==> src/rtl/seq_alu_unit_if.sv <==
// Operand/result bundle between the control path and the multi-cycle ALU.
// The master drives the launch request and operands; the slave returns the result, flags and status.
interface seq_alu_unit_if #(
    parameter int WIDTH = 32
);
    logic             i_start;
    logic [WIDTH-1:0] i_a;
    logic [WIDTH-1:0] i_b;
    logic [3:0]       i_fun_sel;
    logic [WIDTH-1:0] o_alu_out;
    logic [3:0]       o_flags_out;
    logic             o_busy;
    logic             o_done;

    modport master (
        output i_start, i_a, i_b, i_fun_sel,
        input  o_alu_out, o_flags_out, o_busy, o_done
    );

    modport slave (
        input  i_start, i_a, i_b, i_fun_sel,
        output o_alu_out, o_flags_out, o_busy, o_done
    );
endinterface

==> src/rtl/seq_alu_unit.sv <==
// Multi-cycle ALU: single-cycle logic/arith/shift ops plus iterative unsigned MUL and DIVU.
// Flags are {Z,C,N,O}; a one-cycle Done marks a fresh result.
module seq_alu_unit #(
    parameter int WIDTH = 32
) (
    input  logic          i_clock,
    input  logic          i_reset,
    seq_alu_unit_if.slave bus
);
    localparam int CNT_W = $clog2(WIDTH);
    localparam logic [3:0] OP_ADDC = 4'b0100;
    localparam logic [3:0] OP_SUB  = 4'b0101;
    localparam logic [3:0] OP_MUL  = 4'b1110;
    localparam logic [3:0] OP_DIV  = 4'b1111;

    typedef enum logic [1:0] {ST_IDLE = 2'd0, ST_EXEC = 2'd1, ST_DONE = 2'd2} state_t;

    state_t           r_state;
    state_t           w_state_nxt;
    logic [WIDTH-1:0] r_alu_out, r_hi, r_lo, r_opb;
    logic [3:0]       r_flags, r_fun_sel;
    logic [CNT_W-1:0] r_count;
    logic             r_busy, r_done;

    logic             w_launch_sc, w_launch_it, w_is_iter_in, w_last, w_is_mul;
    logic [WIDTH-1:0] w_add_b, w_sc_res, w_step_hi, w_step_lo, w_div_hi, w_div_lo, w_mul_lo;
    logic             w_add_cin, w_sc_c, w_sc_o, w_add_ovf, w_div_q;
    logic [WIDTH:0]   w_sum, w_mul_sum, w_div_rem, w_div_dif;

    assign w_is_iter_in = (bus.i_fun_sel == OP_MUL) || (bus.i_fun_sel == OP_DIV);
    assign w_is_mul     = (r_fun_sel == OP_MUL);
    assign w_last       = (r_count == CNT_W'(WIDTH - 1));

    // Shared adder: subtraction is A + ~B + 1, add-with-carry feeds the held C flag
    assign w_add_b   = (bus.i_fun_sel == OP_SUB) ? ~bus.i_b : bus.i_b;
    assign w_add_cin = (bus.i_fun_sel == OP_SUB) ? 1'b1 :
                       (bus.i_fun_sel == OP_ADDC) ? r_flags[2] : 1'b0;
    assign w_sum     = {1'b0, bus.i_a} + {1'b0, w_add_b} + {{WIDTH{1'b0}}, w_add_cin};
    assign w_add_ovf = (bus.i_a[WIDTH-1] == w_add_b[WIDTH-1]) && (w_sum[WIDTH-1] != bus.i_a[WIDTH-1]);

    // Shift-add multiply step: product accumulates in {hi, lo}, multiplier drains out of lo
    assign w_mul_sum = {1'b0, r_hi} + (r_lo[0] ? {1'b0, r_opb} : {(WIDTH + 1){1'b0}});
    assign w_mul_lo  = {w_mul_sum[0], r_lo[WIDTH-1:1]};

    // Restoring divide step: remainder in hi, dividend shifts out of lo as quotient shifts in
    assign w_div_rem = {r_hi, r_lo[WIDTH-1]};
    assign w_div_dif = w_div_rem - {1'b0, r_opb};
    assign w_div_q   = ~w_div_dif[WIDTH];
    assign w_div_hi  = w_div_q ? w_div_dif[WIDTH-1:0] : w_div_rem[WIDTH-1:0];
    assign w_div_lo  = {r_lo[WIDTH-2:0], w_div_q};

    assign w_step_hi = w_is_mul ? w_mul_sum[WIDTH:1] : w_div_hi;
    assign w_step_lo = w_is_mul ? w_mul_lo : w_div_lo;

    // Single-cycle result and the C/O flags it produces
    always_comb begin
        w_sc_res = {WIDTH{1'b0}};
        w_sc_c   = r_flags[2];
        w_sc_o   = r_flags[0];
        case (bus.i_fun_sel)
            4'b0000: w_sc_res = bus.i_a;
            4'b0001: w_sc_res = bus.i_b;
            4'b0010: w_sc_res = ~bus.i_a;
            4'b0011, 4'b0100, 4'b0101: begin
                w_sc_res = w_sum[WIDTH-1:0];
                w_sc_c   = w_sum[WIDTH];
                w_sc_o   = w_add_ovf;
            end
            4'b0110: w_sc_res = bus.i_a & bus.i_b;
            4'b0111: w_sc_res = bus.i_a | bus.i_b;
            4'b1000: w_sc_res = bus.i_a ^ bus.i_b;
            4'b1001: w_sc_res = ~(bus.i_a & bus.i_b);
            4'b1010: begin w_sc_res = {bus.i_a[WIDTH-2:0], 1'b0};         w_sc_c = bus.i_a[WIDTH-1]; end
            4'b1011: begin w_sc_res = {1'b0, bus.i_a[WIDTH-1:1]};         w_sc_c = bus.i_a[0];       end
            4'b1100: begin w_sc_res = {bus.i_a[WIDTH-1], bus.i_a[WIDTH-1:1]}; w_sc_c = bus.i_a[0];   end
            4'b1101: begin w_sc_res = {bus.i_a[WIDTH-2:0], r_flags[2]};  w_sc_c = bus.i_a[WIDTH-1]; end
            default: w_sc_res = {WIDTH{1'b0}};
        endcase
    end

    // Next-state logic; Start is only looked at in IDLE
    always_comb begin
        w_state_nxt = r_state;
        w_launch_sc = 1'b0;
        w_launch_it = 1'b0;
        case (r_state)
            ST_IDLE: begin
                if (bus.i_start && w_is_iter_in) begin
                    w_state_nxt = ST_EXEC;
                    w_launch_it = 1'b1;
                end else if (bus.i_start) begin
                    w_state_nxt = ST_DONE;
                    w_launch_sc = 1'b1;
                end else begin
                    w_state_nxt = ST_IDLE;
                end
            end
            ST_EXEC: begin
                if (w_last) begin
                    w_state_nxt = ST_DONE;
                end else begin
                    w_state_nxt = ST_EXEC;
                end
            end
            ST_DONE: w_state_nxt = ST_IDLE;
            default: w_state_nxt = ST_IDLE;
        endcase
    end

    // State, operand latches, iteration registers and registered outputs
    always_ff @(posedge i_clock) begin
        if (!i_reset) begin
            r_state   <= ST_IDLE;
            r_alu_out <= {WIDTH{1'b0}};
            r_flags   <= 4'b0000;
            r_busy    <= 1'b0;
            r_done    <= 1'b0;
            r_count   <= {CNT_W{1'b0}};
            r_hi      <= {WIDTH{1'b0}};
            r_lo      <= {WIDTH{1'b0}};
            r_opb     <= {WIDTH{1'b0}};
            r_fun_sel <= 4'b0000;
        end else begin
            r_state <= w_state_nxt;
            r_busy  <= (w_state_nxt != ST_IDLE);
            r_done  <= (w_state_nxt == ST_DONE);
            if (w_launch_sc) begin
                r_alu_out <= w_sc_res;
                r_flags   <= {(w_sc_res == {WIDTH{1'b0}}), w_sc_c, w_sc_res[WIDTH-1], w_sc_o};
            end else if ((r_state == ST_EXEC) && w_last) begin
                r_alu_out <= w_step_lo;
                r_flags   <= {(w_step_lo == {WIDTH{1'b0}}),
                              (w_is_mul ? (|w_step_hi) : r_flags[2]),
                              w_step_lo[WIDTH-1],
                              (w_is_mul ? r_flags[0] : (r_opb == {WIDTH{1'b0}}))};
            end
            if (w_launch_it) begin
                r_fun_sel <= bus.i_fun_sel;
                r_count   <= {CNT_W{1'b0}};
                r_hi      <= {WIDTH{1'b0}};
                r_lo      <= (bus.i_fun_sel == OP_MUL) ? bus.i_b : bus.i_a;
                r_opb     <= (bus.i_fun_sel == OP_MUL) ? bus.i_a : bus.i_b;
            end else if (r_state == ST_EXEC) begin
                r_hi    <= w_step_hi;
                r_lo    <= w_step_lo;
                r_count <= r_count + CNT_W'(1);
            end
        end
    end

    assign bus.o_alu_out   = r_alu_out;
    assign bus.o_flags_out = r_flags;
    assign bus.o_busy      = r_busy;
    assign bus.o_done      = r_done;
endmodule

==> src/flat_wrapper.sv <==
// flat-port wrapper written by rule: the top's interface ports become plain ports
module seq_alu_unit_flat 
#(
    parameter int WIDTH = 32
)
  (i_clock, i_reset, bus_i_start, bus_i_a, bus_i_b, bus_i_fun_sel, bus_o_alu_out, bus_o_flags_out, bus_o_busy, bus_o_done);
  seq_alu_unit_if #(.WIDTH(WIDTH)) bus_i ();
  input  logic i_clock;
  input  logic i_reset;
  input wire logic [$bits(bus_i.i_start)-1:0] bus_i_start;
  input wire logic [$bits(bus_i.i_a)-1:0] bus_i_a;
  input wire logic [$bits(bus_i.i_b)-1:0] bus_i_b;
  input wire logic [$bits(bus_i.i_fun_sel)-1:0] bus_i_fun_sel;
  output wire logic [$bits(bus_i.o_alu_out)-1:0] bus_o_alu_out;
  output wire logic [$bits(bus_i.o_flags_out)-1:0] bus_o_flags_out;
  output wire logic [$bits(bus_i.o_busy)-1:0] bus_o_busy;
  output wire logic [$bits(bus_i.o_done)-1:0] bus_o_done;
  assign bus_i.i_start = bus_i_start;
  assign bus_i.i_a = bus_i_a;
  assign bus_i.i_b = bus_i_b;
  assign bus_i.i_fun_sel = bus_i_fun_sel;
  assign bus_o_alu_out = bus_i.o_alu_out;
  assign bus_o_flags_out = bus_i.o_flags_out;
  assign bus_o_busy = bus_i.o_busy;
  assign bus_o_done = bus_i.o_done;
  seq_alu_unit #(.WIDTH(WIDTH)) u_core (.i_clock(i_clock), .i_reset(i_reset), .bus(bus_i));
endmodule
==> config.mk <==
export PLATFORM = asap7
export DESIGN_NAME = seq_alu_unit_flat
export DESIGN_NICKNAME = d
export VERILOG_FILES = /design/src/rtl/seq_alu_unit_if.sv /design/src/rtl/seq_alu_unit.sv /design/src/flat_wrapper.sv
export SDC_FILE = /design/constraint.sdc
export NUM_CORES = 1
export LEC_CHECK = 0
export ABC_AREA = 1
export BUFFER_PORTS_ARGS = -buffer_cell BUFx2_ASAP7_75t_R
export CAP_MARGIN = 20
export CORE_ASPECT_RATIO = 0.8
export CORE_MARGIN = 1
export CORE_UTILIZATION = 25
export CORNER = TC
export DETAILED_ROUTE_END_ITERATION = 10
export GPL_ROUTABILITY_DRIVEN = 0
export MAX_ROUTING_LAYER = M5
export SETUP_SLACK_MARGIN = 50.0
export SLEW_MARGIN = 30
export SYNTH_ARGS = -nofsm -noshare
export SYNTH_HDL_FRONTEND = slang
export SYNTH_SLANG_ARGS = --single-unit
export TNS_END_PERCENT = 30
==> constraint.sdc <==
# times in ps, capacitances in fF
create_clock -name i_clock -period 890 [get_ports i_clock]
set_input_delay 178 -clock i_clock [delete_from_list [all_inputs] [get_ports i_clock]]
set_output_delay 178 -clock i_clock [all_outputs]
set_load 2 [all_outputs]
# Word-level counts from Yosys, hierarchy flattened
# Cells that the tools add are included.
[classes] n_addsub=5 n_eq_ne=24 mux=29 bitwise=8 reduce_logical=20
[op_table] operator="32-bit one-hot mux with 12 select lines" n=1
[op_table] operator="32-bit two-way mux" n=11
[op_table] operator="32-bit logical NOT" n=3
[op_table] operator="32-bit inverter" n=3
[op_table] operator="4-bit == test, second input constant" n=9
[op_table] operator="32-bit by 32-bit adder with 33-bit output" n=1
[op_table] operator="32-bit by 33-bit adder with 33-bit output" n=1
[op_table] operator="33-bit by 1-bit adder with 33-bit output" n=1
[op_table] operator="33-bit by 32-bit subtractor with 33-bit output" n=1
[op_table] operator="32-bit bitwise AND" n=1
[op_table] operator="32-bit OR" n=1
[op_table] operator="32-bit OR reduction" n=1
[op_table] operator="32-bit bitwise XOR" n=1
[op_table] operator="4-bit by 3-bit == test with 1-bit output, second input constant" n=4
[op_table] operator="1-bit two-way mux" n=10
[op_table] operator="4-bit by 2-bit == test with 1-bit output, second input constant" n=2
[op_table] operator="4-bit two-way mux" n=2
[op_table] operator="2-bit nonzero test" n=4
[op_table] operator="2-bit two-way mux" n=3
[op_table] operator="3-bit AND reduction" n=2
[op_table] operator="2-bit OR reduction" n=3
[op_table] operator="5-bit by 1-bit adder with 5-bit output, second input constant" n=1
[op_table] operator="5-bit == test, second input constant" n=1
[op_table] operator="4-bit by 1-bit == test with 1-bit output, second input constant" n=1
[op_table] operator="other kinds (15)" n=18
[word_totals] regBits=145 in_bits=71

# Logic depth before layout (Yosys ltp)
# Gate-level depths: netlist of the first run.
[logic_depth] ltp_word=8 depth_mapped=24 mapped_depth_nobuf=23

# Least setup slack after synthesis of the first run
# Ideal clock, no wire load.
[synth_path] kind="input-to-reg" startpoint="in bus_i_fun_sel[2]" endpoint="reg u_core.r_flags[3], in the netlist u_core.bus.o_flags_out[3]" t_arrival_ps=676.6 t_required_ps=868.9 slack_ps=192.3 stages=22 cell_sequence="BUFx3 -> INVx2 -> NOR2x2 -> NAND2x2 -> BUFx4f -> XOR2x2 -> FAx1 -> FAx1 -> INVx1 -> NAND3x1 -> AOI21x1 -> AOI21x1 -> INVx1 -> AND3x1 -> NOR2x1 -> OAI21x1 -> NAND2x1 -> AO21x1 -> OR2x2 -> AOI21x1 -> AOI21x1 -> AOI21x1"
[synth_via] elab_chain_len=7
[synth_lines] item="start, declared" line="flat_wrapper.sv:13" text="input wire logic [$bits(bus_i.i_fun_sel)-1:0] bus_i_fun_sel;"
[synth_lines] item="4-bit by 3-bit == test with 1-bit output, on equally long branches"
[synth_lines] item="32-bit two-way mux / 1-bit two-way mux (equally long branches)" line="seq_alu_unit.sv:35, seq_alu_unit.sv:37"
[synth_lines] item="32-bit by 32-bit adder with 33-bit output / 1-bit two-way mux (equally long branches)" line="seq_alu_unit.sv:38, seq_alu_unit.sv:36"
[synth_lines] item="33-bit by 1-bit adder with 33-bit output" line="seq_alu_unit.sv:38" text="assign w_sum = {1'b0, bus.i_a} + {1'b0, w_add_b} + {{WIDTH{1'b0}}, w_add_cin};"
[synth_lines] item="32-bit one-hot mux with 12 select lines" line="seq_alu_unit.sv:60" text="case (bus.i_fun_sel)"
[synth_lines] item="32-bit logical NOT" line="seq_alu_unit.sv:129" text="r_flags <= {(w_sc_res == {WIDTH{1'b0}}), w_sc_c, w_sc_res[WIDTH-1], w_sc_o};"
[synth_lines] item="4-bit two-way mux" line="seq_alu_unit.sv:127" text="if (w_launch_sc) begin"
[synth_lines] item="end signal, assigned" line="seq_alu_unit.sv:129"
[synth_lines] item="end signal, assigned" line="seq_alu_unit.sv:132" text="r_flags <= {(w_step_lo == {WIDTH{1'b0}}),"
[synth_lines] item="end, declared" line="seq_alu_unit.sv:21" text="logic [3:0] r_flags, r_fun_sel;"
# Several ways; a longest one is shown, not always the timed one.
# A chain may end at the register's enable or synchronous reset.

# Final worst setup path of the first run
# Ends and elaborated chain as after synthesis.

==> flow_summary.json, run 1 <==
{
  "status": "complete, no violations",
  "diodes": 0,
  "synth.top_cells.by_area": "DFFHQNx1, AO21x1, NAND2x1",
  "whs_path_depth": 1,
  "final_layout_size_suffix_gt1_share_pct": 25.6,
  "required_ps": 948,
  "fmax_mhz": 1470,
  "drtAntennaViolNets": 0,
  "finalSetupViolCount": 0,
  "place_hpwl_mm": 7.18,
  "yosysSeqAreaShare_pct": 14.7,
  "nNetsFinal": 2853,
  "grt_pass1_wl_mm": 12.9,
  "min_path_type": "register to register",
  "timing.rr.end": "u_core.bus.o_flags_out[2]$_SDFFE_PN0P_",
  "dr.pass1.iters": 4,
  "dieWidth_um": 39.6,
  "grt_pass1_vias": 21500,
  "syn_area_um2": 283,
  "cts_resized": 0,
  "start_util_pct": 25.1,
  "clk_latency_ps": 85,
  "cts-buffers-inserted": 17,
  "synth_top_area_share_pct": 14.7,
  "dr_total_vias": 25200,
  "dp.cells": 3036,
  "synth_most_common_cell": "AO21x1",
  "cts_max_level": 4,
  "end_kind": "register",
  "yosysTopAreaCell": "DFFHQNx1",
  "min_from": "u_core.r_lo[16]$_SDFFE_PN0P_",
  "critical_path.max_fanout": 21,
  "period_needed_ps": 680,
  "coreArea_um2": 1130,
  "worst_pin_slew_ps": 219,
  "io_pins": 109,
  "worstRegToRegCells": 22,
  "hold_viol_final": 0,
  "cellPowerDensity_nw_per_um2": 3130,
  "synth_nets": 2821,
  "wl_per_cell_um": 2.91,
  "skew_ps": 10.3,
  "clock_sinks": 143,
  "synth_ff_type": "DFFHQNx1",
  "hold_path_end": "u_core.r_lo[16]$_SDFFE_PN0P_",
  "grt_usage_pct": 10.6,
  "drtIter0Drc": 500,
  "drc_errors": 0,
  "std_cell_rows": 111,
  "cts_setup_buffers": 0,
  "cts_tree": "done",
  "async_reset_ff_share_pct": 0,
  "area_delta_synth_final_pct": 6.42,
  "cts_root_buf": "BUFx8",
  "clkSlewWorstSetupHoldPaths_ps": 15,
  "cts_hold_buf": 0,
  "ys.warnings.count": 1,
  "grt-ovfl-total": 0,
  "p_leak_nw": 279,
  "cp.arrival_ps": 738,
  "die_h_um": 32.1,
  "syn_inst": 2745,
  "slew_viol_final": 0,
  "synth_cell_types": 47,
  "avgSynthCellArea_um2": 0.103,
  "rrSetupSlack_ps": 216,
  "power_mw": 0.944,
  "drt-total-wl_mm": 8.92,
  "slew_headroom_pct": 31.7,
  "regToRegStartpoint": "u_core.r_lo[31]$_SDFFE_PN0P_",
  "ys_ff_latch": 143,
  "synth_commonest_cells": "AO21x1, INVx1, NAND2x1, NOR2x1, AND2x2",
  "final_cells": 3068,
  "start_kind": "input port",
  "path_class": "input port to register",
  "drv_cap": 0,
  "fin_crit_sh_pct": 76.4,
  "grt_max_degree": 62,
  "tns_ps": 0,
  "io_buffers": 108,
  "dieArea_um2": 1270,
  "clockBufferDepth": 2,
  "routed_via_density": 8.21,
  "rsz0062_at_grt": "false",
  "irDropWorstVdd_mv": 1.83
}
-- registers in the layout, summed over array words and instances, names as in the netlist, 2 cells and up --
register,cells
u_core.bus.o_flags_out,4
u_core.r_fun_sel,4
u_core.r_lo,32
u_core.r_hi,32
u_core.bus.o_alu_out,31
u_core.r_count,5
u_core.r_opb,32
u_core.r_state,2
-- placed cells by master (no fill, tap or decap), types with 16 or more instances in the layout --
master / Yosys / layout
AND2x2: 215 / 215
AND3x1: 64 / 64
AO21x1: 420 / 420
AO22x1: 17 / 17
AO32x1: 43 / 43
AOI21x1: 135 / 135
AOI221x1: 35 / 35
BUFx16f: 0 / 16
BUFx2: 121 / 110
BUFx3: 3 / 31
DFFHQNx1: 143 / 143
INVx1: 398 / 395
NAND2x1: 273 / 273
NAND3x1: 24 / 24
NOR2x1: 249 / 249
OA211x2: 17 / 17
OA21x2: 148 / 148
OAI21x1: 133 / 133
OAI22x1: 27 / 27
OR2x2: 16 / 16
OR3x1: 44 / 44
XNOR2x2: 41 / 41
XOR2x2: 56 / 56
-- per-layer routing --
metal / wire length, um / vias to the layer above / global-route usage (%)
M5: 139 / 0 / 0.945
M4: 1330 / 166 / 3.30
M3: 3840 / 1929 / 14.6
M1: - / 9249 / -
M7: 0 / - / -
M2: 3610 / 13900 / 21.2
M6: 0 / 0 / -
-- cell families (layout without fill, tap and decap cells) --
family	count (synthesis)	in the layout	synth area share (%)
AOI/OAI and AO/OA	1007	1007	38.3
xor gates and xnor gates	100	100	5.68
adders and majority gates	8	8	0.500
buffers and inverters	541	586	10.0
DFF	143	143	14.7
and+or+nand+nor	946	946	30.8
-- power by group --
group          leakage (nW)  internal (mW)  total [mW]  switching (mW)
Sequential             31.6          0.205       0.215         0.00968
Combinational           234          0.175       0.430           0.254
Clock                  13.5          0.200       0.299          0.0992
Total                   279          0.581       0.944           0.363
-- critical path, stage by stage --
cell and delay (ps):
BUFx2 26, INVx2 18, NOR2x2 45, NAND2x2 27, XOR2x2 32, FAx1 53
FAx1 37, INVx1 30, NAND3x1 15, AOI21x1 27, AOI21x1 28, INVx1 21
AND3x1 29, NOR2x1 23, OAI21x1 23, NAND2x1 14, AO21x1 27, OR2x2 28
AOI21x1 19, AOI21x1 15, AOI21x1 13
-- worst max path at each step --
| stage | start | to | slack [ps] | cells after the start |
|---|---|---|---|---|
| 4_1_cts | u_core.r_lo[31]$_SDFFE_PN0P_ | u_core.bus.o_flags_out[2]$_SDFFE_PN0P_ | 223 | 22 |
| 3_5_place_dp | bus_i_fun_sel[2] | u_core.bus.o_flags_out[3]$_SDFFE_PN0P_ | 139 | 21 |
| 5_1_grt | u_core.r_lo[31]$_SDFFE_PN0P_ | u_core.bus.o_flags_out[2]$_SDFFE_PN0P_ | 189 | 22 |
| 3_3_place_gp | bus_i_fun_sel[2] | u_core.bus.o_flags_out[3]$_SDFFE_PN0P_ | 144 | 21 |
| 2_1_floorplan | bus_i_fun_sel[2] | u_core.bus.o_flags_out[3]$_SDFFE_PN0P_ | 192 | 22 |
| 6_report | bus_i_fun_sel[2] | u_core.bus.o_flags_out[3]$_SDFFE_PN0P_ | 210 | 21 |
-- area by class of cell --
type | count | area, um^2
fill | 5112 | 825
multi-input combinational | 2061 | 213
sequential | 143 | 41.7
inverter | 410 | 18.2
timing repair buffer | 144 | 11.5
clock buffer | 27 | 8.16
tap | 278 | 8.11
clock inverter | 5 | 0.510
-- stage by stage --
step,instance area [um^2],hold WS (ps),util (%),worst slack (ps)
floorplan,283,58.8,-,192
global placement,292,61.3,25.9,144
detailed placement,293,62.0,26.0,139
CTS,301,62.3,26.7,223
global route,301,66.1,26.7,189
finish,301,61.6,26.7,210
Power figures use the tool's default switching activity.
==> inputs of run 2 (changes only) <==
==> constraint.sdc (replaced) <==
# times in ps, capacitances in fF
create_clock -name i_clock -period 640 [get_ports i_clock]
set_input_delay 128 -clock i_clock [delete_from_list [all_inputs] [get_ports i_clock]]
set_output_delay 128 -clock i_clock [all_outputs]
set_load 2 [all_outputs]
==> run 2 against run 1 <==
  * Global-route usage shrank 0.13 points
  * Hold slack better by 1.3 ps
  * Sequential power grew 40%
  * Design area increased by 1.5%
  * Count of clock-buffer cells in the layout down 2
  * Critical path depth grew 1
  * First-iteration DRC count grew 0.80%
  * Via count decreased by 0.83%
  * Sequential share of layout area decreased by 0.20 points
  * Flip-flop and latch count unchanged
  * Cell count is 1.3% higher
  * Register-to-register slack lost 150 ps
  * Critical path type is now register to register
==> flow_summary.json, run 2 (synthesis gave the netlist of run 1 again) <==
{
  "std_cell_rows": 111,
  "cts_hold_buf": 0,
  "cp.arrival_ps": 639,
  "cts_root_buf": "BUFx8",
  "cp_cell_sequence": "INVx2 > NOR2x1 > FAx1 > INVx1 > OA21x2 > OA21x2 > OAI21x1 > AOI21x1 > OAI21x1 > AOI21x1 > OAI21x1 > XOR2x2 > BUFx6f > BUFx6f > NAND2x1 > AO31x2 > NOR2x1 > NAND2x1 > NOR2x1 > NAND2x1 > OAI21x1 > AOI21x1",
  "setup.worst_path.start": "u_core.r_lo[31]$_SDFFE_PN0P_",
  "final_common_cell": "AO21x1",
  "clkPwrFrac_pct": 29.9,
  "power_mw": 1.31,
  "dieWidth_um": 39.6,
  "clockBufferDepth": 2,
  "multi_input_area_um2": 213,
  "grt_max_degree": 62,
  "drtIter0Drc": 504,
  "min_path_type": "register to register",
  "dieArea_um2": 1270,
  "placed_cell_area_um2": 296,
  "start_kind": "register",
  "cts_tree": "done",
  "start_util_pct": 25.1,
  "final_layout_size_suffix_gt1_share_pct": 26.7,
  "switching_share_pct": 38.5,
  "final_area_um2": 306,
  "nFillCells": 5161,
  "layout_common_cells": "AO21x1, INVx1, NAND2x1",
  "grt_pass1_wl_mm": 12.8,
  "cellPowerDensity_nw_per_um2": 4300,
  "coreArea_um2": 1130,
  "fin_crit_sh_pct": 89.6,
  "comb_power_share_pct": 47.3,
  "wl_per_cell_um": 2.82,
  "tns_ps": 0,
  "drt-total-wl_mm": 8.78,
  "grt_usage_pct": 10.5,
  "seqPwrFrac_pct": 22.8,
  "ff_latch_area_um2": 41.7,
  "drv_cap": 0,
  "drtAntennaViolNets": 0,
  "rsz0062_at_grt": "true",
  "fmax_mhz": 1740,
  "clk_latency_ps": 83,
  "worst_pin_slew_ps": 201,
  "io_buffers": 108,
  "cp_slowest_cell": "DFFHQNx1",
  "grt-ovfl-total": 0,
  "dr.pass1.iters": 4,
  "clock_sinks": 143,
  "status": "complete, no violations",
  "dr_total_vias": 25000,
  "end_kind": "register",
  "regToRegStartpoint": "u_core.r_lo[31]$_SDFFE_PN0P_",
  "worstRegToRegCells": 22,
  "timing.rr.end": "u_core.bus.o_flags_out[2]$_SDFFE_PN0P_",
  "slew_headroom_pct": 37.3,
  "irDropWorstVdd_mv": 2.69,
  "hold_viol_final": 0,
  "critical_path.max_fanout": 11,
  "nNetsFinal": 2893,
  "die_h_um": 32.1,
  "routed_via_density": 8.04,
  "critical_path.most_common_cell": "OAI21x1",
  "rrSetupSlack_ps": 67,
  "diodes": 0,
  "period_needed_ps": 573,
  "finalSetupViolCount": 0,
  "p_sw_mw": 0.506,
  "cts_max_level": 4,
  "area_delta_synth_final_pct": 7.97,
  "path_class": "register to register",
  "cts-buffers-inserted": 17,
  "p_leak_nw": 287,
  "largestRegisters": "u_core.r_hi x32, u_core.r_lo x32, u_core.r_opb x32",
  "critPathMaxStageDelay_ps": 57,
  "internal-power_mw": 0.808,
  "crit_end": "u_core.bus.o_flags_out[2]$_SDFFE_PN0P_",
  "slew_viol_final": 0,
  "clkSlewWorstSetupHoldPaths_ps": 13,
  "final_util_pct": 27.1,
  "required_ps": 706,
  "skew_ps": 8.87,
  "grt_pass1_vias": 21200,
  "place_hpwl_mm": 7.22,
  "io_pins": 109,
  "drc_errors": 0
}
[run 2: layer usage]
layer  global-route usage [%]  wire, um  up-vias
M5                      0.814       112        0
M6                          -         0        0
M7                          -         0        -
M3                       14.5      3790     1911
M1                          -         -     9327
M4                       3.10      1290      129
M2                       21.1      3590    13600
[run 2: area by class of cell]
cell class	count	share of cell area (%)
multi-input combinational	2061	69.7
timing repair buffer	184	5.31
inverter	410	5.99
clock inverter	7	0.210
clock buffer	25	2.48
sequential	143	13.6
tap	278	2.65
[run 2: worst min path at each step]
| stage | slack, ps | endpoint | cells after the start | start |
|---|---|---|---|---|
| 3_5_place_dp | 62 | u_core.r_lo[16]$_SDFFE_PN0P_ | 1 | u_core.r_lo[16]$_SDFFE_PN0P_ |
| 6_report | 63 | u_core.r_lo[16]$_SDFFE_PN0P_ | 1 | u_core.r_lo[16]$_SDFFE_PN0P_ |
| 5_1_grt | 64 | u_core.r_lo[16]$_SDFFE_PN0P_ | 1 | u_core.r_lo[16]$_SDFFE_PN0P_ |
| 2_1_floorplan | 59 | u_core.r_lo[16]$_SDFFE_PN0P_ | 1 | u_core.r_lo[16]$_SDFFE_PN0P_ |
| 3_3_place_gp | 61 | u_core.r_lo[16]$_SDFFE_PN0P_ | 1 | u_core.r_lo[16]$_SDFFE_PN0P_ |
| 4_1_cts | 62 | u_core.r_lo[16]$_SDFFE_PN0P_ | 1 | u_core.r_lo[16]$_SDFFE_PN0P_ |
[run 2: repair_timing]
item | in CTS | in global routing
setup endpoints to repair | 1 | 1
gates resized for setup | 1 | 1
setup buffers | 4 | 4
pin swaps | 1 | 5
[run 2: through the flow]
step                hold WS (ps)  instances  setup WS [ps]
global placement            61.4       3064           8.58
detailed placement          62.0       3064           1.76
global route                64.4       3108           46.6
CTS                         62.4       3100           56.1
floorplan                   58.8       2745           20.0
finish                      62.9       3108           66.8
[run 2: power groups by stage]
stage	sequential, mW	clock (mW)	combinational [mW]
6_report	0.300	0.392	0.622
5_1_grt	0.301	0.402	0.646
3_3_place_gp	0.307	0	0.600
2_1_floorplan	0.303	0	0.500
3_5_place_dp	0.307	0	0.602
4_1_cts	0.300	0.393	0.610
[run 2: critical path: cells and delay by family, from the launching register on]
kind | cells | cell delay (ps)
adders and majority gates | 1 | 23
DFF | 1 | 57
AOI/OAI and AO/OA | 10 | 233
and+or+nand+nor | 6 | 101
xor gates and xnor gates | 1 | 36
buffers and inverters | 4 | 97
